## src/rtl/if_id_fetch_ctrl.sv

```systemverilog
// IF/ID fetch controller: pairs synchronous-memory words with their fetch address,
// drops duplicate and wrong-path words, decodes J/JAL early and holds the IF/ID register.
module if_id_fetch_ctrl #(
  parameter int unsigned ADDR_W = 10,
  parameter int unsigned DATA_W = 32,
  parameter logic [5:0]  J_OP   = 6'b000010,
  parameter logic [5:0]  JAL_OP = 6'b000011
) (
  input  logic              clock,
  input  logic              reset_n,
  input  logic [DATA_W-1:0] instruc,
  input  logic [ADDR_W-1:0] PC_current,
  input  logic              stall,
  input  logic              branch_taken,
  input  logic [ADDR_W-1:0] branch_target,
  output logic              PC_write,
  output logic              PC_sel,
  output logic              jump_sel,
  output logic [ADDR_W-1:0] branch_address,
  output logic [ADDR_W-1:0] jump_address,
  output logic [DATA_W-1:0] instruc_ID,
  output logic [ADDR_W-1:0] PC_ID,
  output logic              valid_ID
);

  logic [ADDR_W-1:0] tag_r;
  logic              new_r;
  logic              squash_r;
  logic              skid_v_r;
  logic [DATA_W-1:0] skid_instr_r;
  logic [ADDR_W-1:0] skid_pc_r;

  logic              arr_v_s;
  logic              src_v_s;
  logic [DATA_W-1:0] instr_src_s;
  logic [ADDR_W-1:0] pc_src_s;
  logic              is_jump_s;

  // A word is real only if the PC moved past its address on the sampling edge
  // (otherwise it will be read again) and it is not on a squashed path.
  assign arr_v_s = new_r & ~squash_r;

  // Select the IF source: a parked skid entry is older than the live arrival.
  always_comb begin
    if (skid_v_r) begin
      src_v_s     = 1'b1;
      instr_src_s = skid_instr_r;
      pc_src_s    = skid_pc_r;
    end else begin
      src_v_s     = arr_v_s;
      instr_src_s = instruc;
      pc_src_s    = tag_r;
    end
  end

  assign is_jump_s = src_v_s &&
                     ((instr_src_s[DATA_W-1 -: 6] == J_OP) ||
                      (instr_src_s[DATA_W-1 -: 6] == JAL_OP));

  assign branch_address = branch_target;
  assign jump_address   = ADDR_W'(instr_src_s[9:0]);

  // Fetch-mux control; branch beats stall, stall beats jump.
  always_comb begin
    PC_write = 1'b1;
    PC_sel   = 1'b0;
    jump_sel = 1'b0;
    if (!reset_n) begin
      PC_write = 1'b1;
      PC_sel   = 1'b0;
      jump_sel = 1'b0;
    end else if (branch_taken) begin
      PC_write = 1'b1;
      PC_sel   = 1'b1;
      jump_sel = 1'b0;
    end else if (stall) begin
      PC_write = 1'b0;
      PC_sel   = 1'b0;
      jump_sel = 1'b0;
    end else begin
      PC_write = 1'b1;
      PC_sel   = 1'b0;
      jump_sel = is_jump_s;
    end
  end

  // Arrival tagging, squash window, skid buffer and IF/ID register.
  always_ff @(posedge clock or negedge reset_n) begin
    if (!reset_n) begin
      tag_r        <= {ADDR_W{1'b0}};
      new_r        <= 1'b0;
      squash_r     <= 1'b0;
      skid_v_r     <= 1'b0;
      skid_instr_r <= {DATA_W{1'b0}};
      skid_pc_r    <= {ADDR_W{1'b0}};
      valid_ID     <= 1'b0;
      instruc_ID   <= {DATA_W{1'b0}};
      PC_ID        <= {ADDR_W{1'b0}};
    end else begin
      tag_r <= PC_current;
      new_r <= PC_write;
      if (branch_taken) begin
        valid_ID <= 1'b0;
        skid_v_r <= 1'b0;
        squash_r <= 1'b1;
      end else if (stall) begin
        squash_r <= 1'b0;
        if (arr_v_s && !skid_v_r) begin
          skid_v_r     <= 1'b1;
          skid_instr_r <= instruc;
          skid_pc_r    <= tag_r;
        end else begin
          skid_v_r <= skid_v_r;
        end
      end else begin
        instruc_ID <= instr_src_s;
        PC_ID      <= pc_src_s;
        valid_ID   <= src_v_s;
        skid_v_r   <= 1'b0;
        squash_r   <= is_jump_s;
      end
    end
  end

endmodule
```

## config.mk

```make
export PLATFORM = ihp-sg13g2
export DESIGN_NAME = if_id_fetch_ctrl
export DESIGN_NICKNAME = d
export VERILOG_FILES = /design/src/rtl/if_id_fetch_ctrl.sv
export SDC_FILE = /design/constraint.sdc
export NUM_CORES = 1
export LEC_CHECK = 0
export ABC_AREA = 0
export BUFFER_PORTS_ARGS = -buffer_cell sg13g2_buf_4
export CORE_MARGIN = 25
export CORE_UTILIZATION = 48
export CTS_CLUSTER_DIAMETER = 80
export DETAILED_ROUTE_END_ITERATION = 8
export MAX_ROUTING_LAYER = Metal4
export PLACE_DENSITY_LB_ADDON = 0.25
export REMOVE_ABC_BUFFERS = 1
export SYNTH_ARGS = -nofsm -noshare
export SYNTH_HDL_FRONTEND = slang
export SYNTH_SLANG_ARGS = --single-unit
```

## constraint.sdc

```tcl
create_clock -name clock -period 0.92 [get_ports clock]
set_input_delay 0.138 -clock clock [delete_from_list [all_inputs] [get_ports clock]]
set_output_delay 0.138 -clock clock [all_outputs]
set_load 0.02 [all_outputs]
```

## ihp-sg13g2_excerpts/config.mk

```make
# From ihp-sg13g2/config.mk (excerpt)
# The design's config.mk overrides what is set with ?=.
export DONT_USE_CELLS += \
sg13g2_lgcp_1 \
sg13g2_sighold \
sg13g2_slgcp_1 \
sg13g2_dfrbp_2
export IO_PLACER_V ?= Metal2
export IO_PLACER_H ?= Metal3
export CORE_MARGIN ?= 17.5
export PLACE_DENSITY ?= 0.65
export MIN_ROUTING_LAYER    ?= Metal2
export MAX_ROUTING_LAYER    ?= Metal5
```

## ihp-sg13g2_excerpts/tech.lef

```lef
# From ihp-sg13g2/lef/sg13g2_tech.lef (excerpt)
LAYER Metal1
  TYPE ROUTING ;
  DIRECTION HORIZONTAL ;
  PITCH 0.42 ;
  WIDTH 0.16 ;
END Metal1
LAYER Metal2
  TYPE ROUTING ;
  DIRECTION VERTICAL ;
  PITCH 0.48 ;
  WIDTH 0.20 ;
END Metal2
LAYER Metal3
  TYPE ROUTING ;
  DIRECTION HORIZONTAL ;
  PITCH 0.42 ;
  WIDTH 0.20 ;
END Metal3
LAYER Metal4
  TYPE ROUTING ;
  DIRECTION VERTICAL ;
  PITCH 0.48 ;
  WIDTH 0.20 ;
END Metal4
LAYER Metal5
  TYPE ROUTING ;
  DIRECTION HORIZONTAL ;
  PITCH 0.42 ;
  WIDTH 0.20 ;
END Metal5
# From ihp-sg13g2/lef/sg13g2_stdcell.lef (excerpt)
SITE CoreSite
  CLASS CORE ;
  SIZE 0.48 BY 3.78 ;
END CoreSite
```

## ihp-sg13g2_excerpts/setRC.tcl

```tcl
# From ihp-sg13g2/setRC.tcl (excerpt)
# Resistance in kohm and capacitance in pF, per um of wire. Final timing uses extracted values instead.
set_layer_rc -layer Metal2 -resistance 2.53519E-03 -capacitance 1.69121E-04
set_layer_rc -layer Metal3 -resistance 1.54329E-03 -capacitance 1.82832E-04
set_layer_rc -layer Metal4 -resistance 6.31424E-04 -capacitance 1.66454E-04
set_layer_rc -layer Metal5 -resistance 6.84051E-04 -capacitance 8.57431E-05
set_wire_rc -signal -resistance 2.07259E-03 -capacitance 1.73072E-04
set_wire_rc -clock -resistance 2.48603E-03 -capacitance 1.44812E-04
```

## ihp-sg13g2_excerpts/cells.lib

```liberty
/* Parts of the Liberty data used for synthesis and timing (excerpt, values as in the source).
   Cells: for some kinds of gate, the type with the most total area after synthesis of the first
   run. Some cells of the worst setup path after layout of the first run are included. Some of that
   path's arcs have their delay table, with only the index points near the path's slews and loads.
   Of an arc's conditions, only those that set its delay on the path are kept. The other tables are
   samples, cut to their first index points. Other cells, attributes and tables are omitted. */
/* ihp-sg13g2/lib/sg13g2_stdcell_typ_1p20V_25C.lib */
library (sg13g2_stdcell_typ_1p20V_25C) {
  delay_model : table_lookup;
  capacitive_load_unit (1,pf);
  leakage_power_unit : "1pW";
  time_unit : "1ns";
  voltage_unit : "1V";
  input_threshold_pct_fall : 50;
  input_threshold_pct_rise : 50;
  nom_temperature : 25;
  nom_voltage : 1.2;
  output_threshold_pct_fall : 50;
  output_threshold_pct_rise : 50;
  slew_lower_threshold_pct_fall : 20;
  slew_lower_threshold_pct_rise : 20;
  slew_upper_threshold_pct_fall : 80;
  slew_upper_threshold_pct_rise : 80;
  operating_conditions (sg13g2_stdcell_typ_1p20V_25C) {
    process : 1;
    temperature : 25;
    voltage : 1.2;
  }
  lu_table_template (TIMING_DELAY_7x7ds1) {
    variable_1 : input_net_transition;
    variable_2 : total_output_net_capacitance;
  }
  power_lut_template (passive_POWER_7x1ds1) {
    variable_1 : input_transition_time;
  }
  cell (sg13g2_a21oi_1) {
    area : 9.072;
    cell_leakage_power : 114.477;
    pin (Y) {
      direction : "output";
      function : "!((A1*A2)+B1)";
    }
    pin (A1) {
      direction : "input";
      capacitance : 0.00301392;
    }
    pin (A2) {
      direction : "input";
      capacitance : 0.00304949;
    }
    pin (B1) {
      direction : "input";
      capacitance : 0.00287829;
    }
  }
  cell (sg13g2_a22oi_1) {
    area : 10.8486;
    pin (Y) {
      direction : "output";
      function : "!((A1*A2)+(B1*B2))";
      timing () {
        related_pin : "A1";
        timing_sense : negative_unate;
        timing_type : combinational;
        when : "(A2 * B1)";
        cell_fall (TIMING_DELAY_7x7ds1) {
          index_1 ("0.0186, 0.0966");
          index_2 ("0.001, 0.0234");
          values ( \
            "0.0444888, 0.13967", \
            "0.0760862, 0.181709" \
          );
        }
      }
    }
    pin (A1) {
      direction : "input";
      capacitance : 0.00310361;
    }
    pin (A2) {
      direction : "input";
      capacitance : 0.00309569;
    }
    pin (B1) {
      direction : "input";
      capacitance : 0.00303787;
    }
    pin (B2) {
      direction : "input";
      capacitance : 0.00301539;
    }
  }
  cell (sg13g2_buf_4) {
    area : 14.5152;
    pin (X) {
      direction : "output";
      function : "A";
      timing () {
        related_pin : "A";
        timing_sense : positive_unate;
        timing_type : combinational;
        cell_rise (TIMING_DELAY_7x7ds1) {
          index_1 ("0.0186, 0.0966");
          index_2 ("0.001, 0.0936");
          values ( \
            "0.0708627, 0.146472", \
            "0.112562, 0.189354" \
          );
        }
      }
    }
    pin (A) {
      direction : "input";
      capacitance : 0.00370215;
    }
  }
  cell (sg13g2_dfrbpq_1) {
    area : 48.9888;
    cell_leakage_power : 510.516;
    pin (Q) {
      direction : "output";
      function : "IQ";
      timing () {
        related_pin : "CLK";
        timing_sense : non_unate;
        timing_type : rising_edge;
        cell_fall (TIMING_DELAY_7x7ds1) {
          index_1 ("0.0186, 0.0966");
          index_2 ("0.001, 0.0234");
          values ( \
            "0.154285, 0.209118", \
            "0.191894, 0.246853" \
          );
        }
      }
    }
    pin (CLK) {
      direction : "input";
      capacitance : 0.00276968;
      internal_power () {
        rise_power (passive_POWER_7x1ds1) {
          index_1 ("0.0186, 0.0966, 0.174");
          values ( \
            "0.0110468, 0.0106605, 0.0106869" \
          );
        }
      }
    }
    pin (D) {
      direction : "input";
      capacitance : 0.00141962;
    }
    pin (RESET_B) {
      direction : "input";
      capacitance : 0.00508666;
    }
    ff (IQ,IQN) {
      clear : "RESET_B'";
      clocked_on : "CLK";
      next_state : "D";
    }
  }
  cell (sg13g2_mux2_1) {
    area : 18.144;
    cell_leakage_power : 246.339;
    pin (X) {
      direction : "output";
      function : "(!S*A0)+(S*A1)";
    }
    pin (A0) {
      direction : "input";
      capacitance : 0.00278055;
    }
    pin (A1) {
      direction : "input";
      capacitance : 0.00288461;
    }
    pin (S) {
      direction : "input";
      capacitance : 0.00505031;
    }
  }
  cell (sg13g2_nand2b_2) {
    area : 14.5152;
    pin (Y) {
      direction : "output";
      function : "!(!A_N*B)";
      timing () {
        related_pin : "A_N";
        timing_sense : positive_unate;
        timing_type : combinational;
        cell_fall (TIMING_DELAY_7x7ds1) {
          index_1 ("0.0186, 0.0966, 0.174");
          index_2 ("0.001, 0.0468");
          values ( \
            "0.0842136, 0.188233", \
            "0.122387, 0.226631", \
            "0.148539, 0.254066" \
          );
        }
      }
    }
    pin (A_N) {
      direction : "input";
      capacitance : 0.00219968;
    }
    pin (B) {
      direction : "input";
      capacitance : 0.00561566;
    }
  }
  cell (sg13g2_nor2_1) {
    area : 7.2576;
    pin (Y) {
      direction : "output";
      function : "!(A+B)";
      timing () {
        related_pin : "A";
        timing_sense : negative_unate;
        timing_type : combinational;
        cell_rise (TIMING_DELAY_7x7ds1) {
          index_1 ("0.0186, 0.0966");
          index_2 ("0.001, 0.0234, 0.039");
          values ( \
            "0.0419479, 0.172917, 0.262696", \
            "0.0656106, 0.20404, 0.294121" \
          );
        }
      }
    }
    pin (A) {
      direction : "input";
      capacitance : 0.00304068;
    }
    pin (B) {
      direction : "input";
      capacitance : 0.00291906;
    }
  }
}
```

# Use of the excerpt's cells after synthesis of the first run

Cells by type:

| cell             | count | total area (µm²) |
|---|---|---|
| dfrbpq_1         | 98    | 4800.9 |
| mux2_1           | 60    | 1088.6 |
| a21oi_1          | 64    | 580.6 |
| nor2_1           | 35    | 254.0 |
| buf_4            | 1     | 14.5 |
| nand2b_2         | 1     | 14.5 |
| a22oi_1          | 1     | 10.8 |
| other types (14) | 90    | 832.8 |
| total            | 350   | 7596.9 |

# Slew, load and delay along the final worst setup path of the first run

Loads are pin plus wire capacitance. Wire resistance can move a delay away from a plain table lookup.

Kind: reg-to-output
Clock arrival at the launching flip-flop: 0.3337 ns

Arc by arc:

| cell     | arc      | edge in and out | wire delay to the input (ns) | slew at the input (ns) | fanout | load (pF) | arc delay (ns) | arrival at the output (ns) |
|---|---|---|---|---|---|---|---|---|
| dfrbpq_1 | CLK to Q | rise to fall    | 0.0000                       | 0.0361                 | 1      | 0.0046    | 0.1716         | 0.5053 |
| nand2b_2 | A_N to Y | fall to fall    | 0.0000                       | 0.0241                 | 2      | 0.0071    | 0.1008         | 0.6061 |
| buf_2    | A to X   | fall to fall    | 0.0001                       | 0.0364                 | 2      | 0.0118    | 0.0838         | 0.6900 |
| nor3_2   | C to Y   | fall to rise    | 0.0001                       | 0.0308                 | 1      | 0.0044    | 0.0655         | 0.7556 |
| a22oi_1  | A1 to Y  | rise to fall    | 0.0000                       | 0.0650                 | 2      | 0.0105    | 0.1063         | 0.8620 |
| nor2_1   | A to Y   | fall to rise    | 0.0002                       | 0.0932                 | 1      | 0.0044    | 0.0858         | 0.9480 |
| buf_4    | A to X   | rise to rise    | 0.0000                       | 0.0606                 | 1      | 0.0249    | 0.1128         | 1.0608 |

Data arrival time: 1.0613 ns
Required time: 0.7820 ns
Slack: -0.2793 ns

==> results.yml, run 1 <==
clock_network:
  clk_pin_slew_ns: 0.04
  cts_tree: "done"
  clk_root_buffer_cell: "buf_4"
  cts_buffer_depth: 2
  clock_latency_ns: 0.34
  numCtsBuffers: 17
  h-tree-depth: 4
  clkSinkCount: 98
sta:
  post-route-period-util_pct: 130
  hold_ws_ns: 0.0168
  clock.fmax_mhz: 834
  slew_viol_final: 0
  maxSlewHeadroom_pct: 92.4
  worst_slack_ns: -0.279
  max_slew.worst_pin.slew_ns: 0.190
  fin_crit_ns: 1.20
  rsz0062_at_grt: "true"
  drv_fanout: 1
  clock_skew_ns: 0.00435
  hold_viol: 0
  setup_viol_count_final: 62
synthesis:
  synth-main-ff-cell: "dfrbpq_1"
  post-synth-top-count-cell: "dfrbpq_1"
  synth_cells: 350
  synth_area_per_cell_um2: 21.7
  seq_area_frac_synth_pct: 63.2
  netlist_area_um2: 7600
  ys_warn_count: 1
  ys_top_cells_by_count: "dfrbpq_1, a21oi_1, mux2_1"
  ys_ff_latch: 98
  ys_types: 21
  synth.area.top_cells: "dfrbpq_1, mux2_1, a21oi_1"
  yosys.area.top_type: "dfrbpq_1"
  synth_top_area_share_pct: 63.2
cells_and_area:
  diodes: 0
  synthToLayoutAreaGrowth_pct: 52.4
  final_cell_area_um2: 11600
  final_util_pct: 76.4
  nFillCells: 552
  fin_nets: 616
  drive_gt1_share_pct: 34.4
die:
  fp.dieH_um: 176
  die_w_um: 176
  row_count: 32
  die_area_um2: 30900
  start_util_pct: 50.1
  core_area_um2: 15200
  io_pins: 122
  n_tap_cell: 0
hold_path:
  hold_class: "in2reg"
  worstHoldStart: "branch_taken"
critical_path:
  worst-path-max-fanout: 2
  worst_ep_arrival_time_ns: 1.06
  crit_type: "reg2out"
  crit_path_start_kind: "register"
  required_ns: 0.78
  endpoint_kind: "output port"
  r2r-start: "skid_v_r$_DFFE_PN0P_"
  setup.worst_path.start: "squash_r$_DFF_PN0_"
placement:
  gp_congestion: 0.658
  place_area_um2: 9610
  dp_hpwl_um: 11500
  pre_cts_ws_ns: -0.0838
  portBuffers: 101
global_route:
  first_global_vias: 3538
  top_usage_layer: "Metal2"
  grtUsagemetal2_pct: 17.9
  antenna_found_initial: 0
  grt_pass1_wl_um: 24500
  grt_start_max_net_pins: 17
  grtUsageTotal_pct: 9.64
  use_metal3_pct: 10.7
  use_metal4_pct: 0
  grt-ovfl-total: 0
outcome:
  status: "complete, but fails checks"
  violations: "fanout limit, setup timing"
drt:
  via_per_inst: 5.63
  route.detailed.drc: 0
  drt_iter0_drc: 112
  drt-wirelength-per-cell_um: 28.2
  routed_wl_um: 16100
  dr_total_vias: 3221
  dr.pass1.iters: 4
  ant_nets: 0
pwr:
  p_leak_nw: 363
  p_per_area_nw_per_um2: 955
  peakVddDrop_mv: 9.16
  finalPower_mw: 11.1
run:
  maxCapViolations: 0
[power breakdown]
part | switching, mW | internal [mW]
clock | 1.06 | 1.36
combinational | 0.698 | 1.11
sequential | 0.268 | 6.56
[sequential cells by signal, indices dropped and copies added (netlist names)]
signal / cells
instruc_ID: 32
skid_instr_r: 32
PC_ID: 10
skid_pc_r: 10
tag_r: 10
new_r: 1
skid_v_r: 1
squash_r: 1
valid_ID: 1
[path summary, 6_finish.rpt]
kind / to / slack (ns) / depth (start not counted)
max in group asynchronous: tag_r[5]$_DFF_PN0_ / 0.50 / 2
setup / recovery: jump_sel / -0.28 / 6
min in group asynchronous: tag_r[6]$_DFF_PN0_ / 0.10 / 2
hold reg to reg: instruc_ID[23]$_DFFE_PN0P_ / 0.31 / 2
setup reg to reg: instruc_ID[0]$_DFFE_PN0P_ / -0.19 / 8
hold / removal: valid_ID$_DFFE_PN0P_ / 0.02 / 3
[cell usage in the layout (no fill, tap or decap), drive strengths merged, types with 17 or more instances in the layout]
cell type / netlist / final
buf: 40 / 207
dfrbpq: 98 / 98
dlygate4sd3: 0 / 41
a21oi: 64 / 64
and2: 33 / 33
mux2: 62 / 62
inv: 3 / 17
nor2: 35 / 35
[layer usage]
layer / vias up / routed length (µm)
Metal4: 0 / 130
Metal3: 20 / 6680
Metal2: 1511 / 9300
Metal5: - / 0
Metal1: 1690 / -
[logic make-up after synthesis]
family | after synthesis | synth area share (%)
buf+inv | 43 | 5.02
compound gates | 66 | 7.90
simple gates | 81 | 9.03
mux | 62 | 14.9
flops | 98 | 63.2
[critical path, stage by stage, from the launching register on]
cell	delay (ns)
dfrbpq_1	0.17
nand2b_2	0.10
buf_2	0.08
nor3_2	0.07
a22oi_1	0.11
nor2_1	0.09
buf_4	0.11
[area by class of cell]
| cell class | instances | area [µm²] | area share (%) |
|---|---|---|---|
| clock buffer | 17 | 392 | 3.39 |
| clock inverter | 14 | 76.2 | 0.658 |
| inverter | 3 | 20.0 | 0.172 |
| multi-input combinational | 209 | 2510 | 21.7 |
| sequential | 98 | 4800 | 41.5 |
| timing repair buffer | 231 | 3770 | 32.6 |
[stage by stage]
stage          instances  setup TNS, ns
6_report             572          -6.55
2_1_floorplan        310         -98.34
5_1_grt              572          -9.60
3_3_place_gp         476         -0.183
4_1_cts              559          -5.31
3_5_place_dp         476         -0.768
[what timing repair did]
action / in CTS / in global routing
hold buffers: 38 / 3
cloned: 0 / 0
gates resized for setup: 29 / 46
setup endpoints to repair: 68 / 88
pin swaps: 3 / 15
endpoints found under the hold margin: 38 / 4
setup buffers: 14 / 17
Note: power is estimated with default switching activity, not from simulation.
==> run 2, diff against run 1 <==
--- a/config.mk
+++ b/config.mk
@@ -6,11 +6,11 @@
 export NUM_CORES = 1
 export LEC_CHECK = 0
 export ABC_AREA = 0
-export BUFFER_PORTS_ARGS = -buffer_cell sg13g2_buf_4
 export CORE_MARGIN = 25
-export CORE_UTILIZATION = 48
+export CORE_UTILIZATION = 50
 export CTS_CLUSTER_DIAMETER = 80
 export DETAILED_ROUTE_END_ITERATION = 8
+export DONT_BUFFER_PORTS = 1
 export MAX_ROUTING_LAYER = Metal4
 export PLACE_DENSITY_LB_ADDON = 0.25
 export REMOVE_ABC_BUFFERS = 1
==> results.yml, run 2 (same netlist as run 1, synthesis figures left out) <==
outcome:
  status: "complete, but fails checks"
  violations: "hold timing, fanout limit, setup timing"
global_route:
  grtUsageTotal_pct: 9.21
  use_metal4_pct: 0.0730
  grt-ovfl-total: 0
  antenna_found_initial: 0
  top_usage_layer: "Metal2"
  grtUsagemetal2_pct: 16.7
  first_global_vias: 3188
  grt_start_max_net_pins: 102
  use_metal3_pct: 10.5
  grt_pass1_wl_um: 22700
die:
  die_w_um: 173
  row_count: 32
  start_util_pct: 51.3
  die_area_um2: 30000
  io_pins: 122
  core_area_um2: 14800
  fp.dieH_um: 173
  n_tap_cell: 0
sta:
  hold_ws_ns: -0.0819
  slew_viol_final: 0
  max_slew.worst_pin.slew_ns: 0.226
  setup_viol_count_final: 60
  post-route-period-util_pct: 133
  clock.fmax_mhz: 820
  drv_fanout: 2
  hold_viol: 59
  clock_skew_ns: 0.00531
  rsz0062_at_grt: "true"
  maxSlewHeadroom_pct: 91.0
  worst_slack_ns: -0.299
  fin_tns_setup_ns: -6.79
  fin_crit_ns: 1.22
critical_path:
  required_ns: 0.78
  crit_path_start_kind: "register"
  r2r-end: "skid_pc_r[9]$_DFFE_PN0P_"
  reg2reg_depth: 7
  worst_ep_arrival_time_ns: 1.08
  crit_type: "reg2out"
  endpoint_kind: "output port"
  r2r_slack_ns: -0.13
  r2r-start: "squash_r$_DFF_PN0_"
  worst-path-max-fanout: 2
  cp-endpoint: "jump_sel"
  setup.worst_path.start: "squash_r$_DFF_PN0_"
pwr:
  peakVddDrop_mv: 23.1
  combinationalPowerShare_pct: 10.2
  p_per_area_nw_per_um2: 1070
  internal_power_mw: 8.62
  p_leak_nw: 411
  seqPwrFrac_pct: 66.6
  swShare_pct: 18.0
  pwr-share-clk_pct: 23.2
  switching_power_mw: 1.90
drt:
  route.detailed.drc: 0
  drt-wirelength-per-cell_um: 31.9
  dr_total_vias: 2893
  wl_metal3_um: 6580
  via_per_inst: 6.16
  ant_nets: 0
  wl_metal4_um: 239
  dr.pass1.iters: 4
  wl_metal2_um: 8170
  drt_iter0_drc: 150
  routed_wl_um: 15000
clock_network:
  clkSinkCount: 98
  cts_tree: "done"
  clk_root_buffer_cell: "buf_4"
  numCtsBuffers: 17
  cts_buffer_depth: 2
  h-tree-depth: 4
  clk_pin_slew_ns: 0.04
  clock_latency_ns: 0.34
placement:
  gp_congestion: 0.651
  pre_cts_ws_ns: -0.205
  portBuffers: 0
  dp_hpwl_um: 10100
cells_and_area:
  mostFrequentLayoutCells: "dfrbpq_1, a21oi_1, mux2_1"
  top_regs: "instruc_ID: 32 flops, skid_instr_r: 32 flops"
  diodes: 0
  drive_gt1_share_pct: 17.9
  final_common_cell: "dfrbpq_1"
  fin_nets: 514
  synthToLayoutAreaGrowth_pct: 29.5
  final_util_pct: 66.5
run:
  maxCapViolations: 0
hold_path:
  hold_class: "in2async"
-- run 2: changes by cell type in the layout (fill, tap and decap cells not counted), moves of 2 or more --
cell	change
buf_4	-95
dlygate4sd3_1	+2
a21oi_2	-9
buf_16	-7
a21oi_1	+9
dlygate4sd2_1	+2
buf_1	-4
-- run 2: routing by layer --
layer | vias up | share of wire, %
Metal5 | - | 0
Metal4 | 0 | 1.6
Metal3 | 37 | 44
Metal2 | 1375 | 55
Metal1 | 1481 | -
-- run 2: cell type report --
| cell class | instances | area (µm²) |
|---|---|---|
| fill | 623 | 4960 |
| timing repair buffer | 129 | 2100 |
| clock inverter | 14 | 76.2 |
| sequential | 98 | 4800 |
| multi-input combinational | 209 | 2460 |
| clock buffer | 17 | 392 |
| inverter | 3 | 18.1 |
-- run 2: critical path, cell delays in order (launching register included) --
cell	delay [ns]
dfrbpq_1	0.17
nand2b_2	0.10
buf_2	0.08
nor3_2	0.08
a22oi_1	0.10
nor2_1	0.09
buf_2	0.12
-- run 2: worst min path at each step --
stage | start | end | slack (ns) | cells past startpoint
2_1_floorplan | PC_current[0] | tag_r[0]$_DFF_PN0_ | 0.17 | 0
3_3_place_gp | PC_current[6] | tag_r[6]$_DFF_PN0_ | 0.17 | 0
3_5_place_dp | PC_current[6] | tag_r[6]$_DFF_PN0_ | 0.17 | 0
4_1_cts | reset_n | instruc_ID[3]$_DFFE_PN0P_ | -0.07 | 0
5_1_grt | reset_n | instruc_ID[2]$_DFFE_PN0P_ | -0.04 | 0
6_report | reset_n | instruc_ID[2]$_DFFE_PN0P_ | -0.08 | 0
-- run 2: power groups by stage --
stage / Combinational [mW] / Sequential, mW / Clock (mW)
global placement: 0.714 / 7.06 / 0
floorplan: 0.563 / 6.95 / 0
CTS: 0.972 / 7.03 / 2.49
global route: 1.17 / 7.08 / 2.64
finish: 1.07 / 7.01 / 2.44
detailed placement: 0.742 / 7.07 / 0
-- run 2: metrics by stage --
stage	power [mW]	instances	hold WS, ns	area, µm²
2_1_floorplan	7.51	310	0.170	7230
3_3_place_gp	7.77	364	0.170	7830
3_5_place_dp	7.81	365	0.170	7840
4_1_cts	10.5	458	-0.0665	9510
5_1_grt	10.9	470	-0.0400	9840
6_report	10.5	470	-0.0819	9840
-- run 2: what timing repair did --
item	CTS	global route
setup buffers	19	14
setup endpoints to repair	68	86
hold endpoints to repair	151	4
hold buffers	44	2
gates resized for setup	36	27
pin swaps	4	4
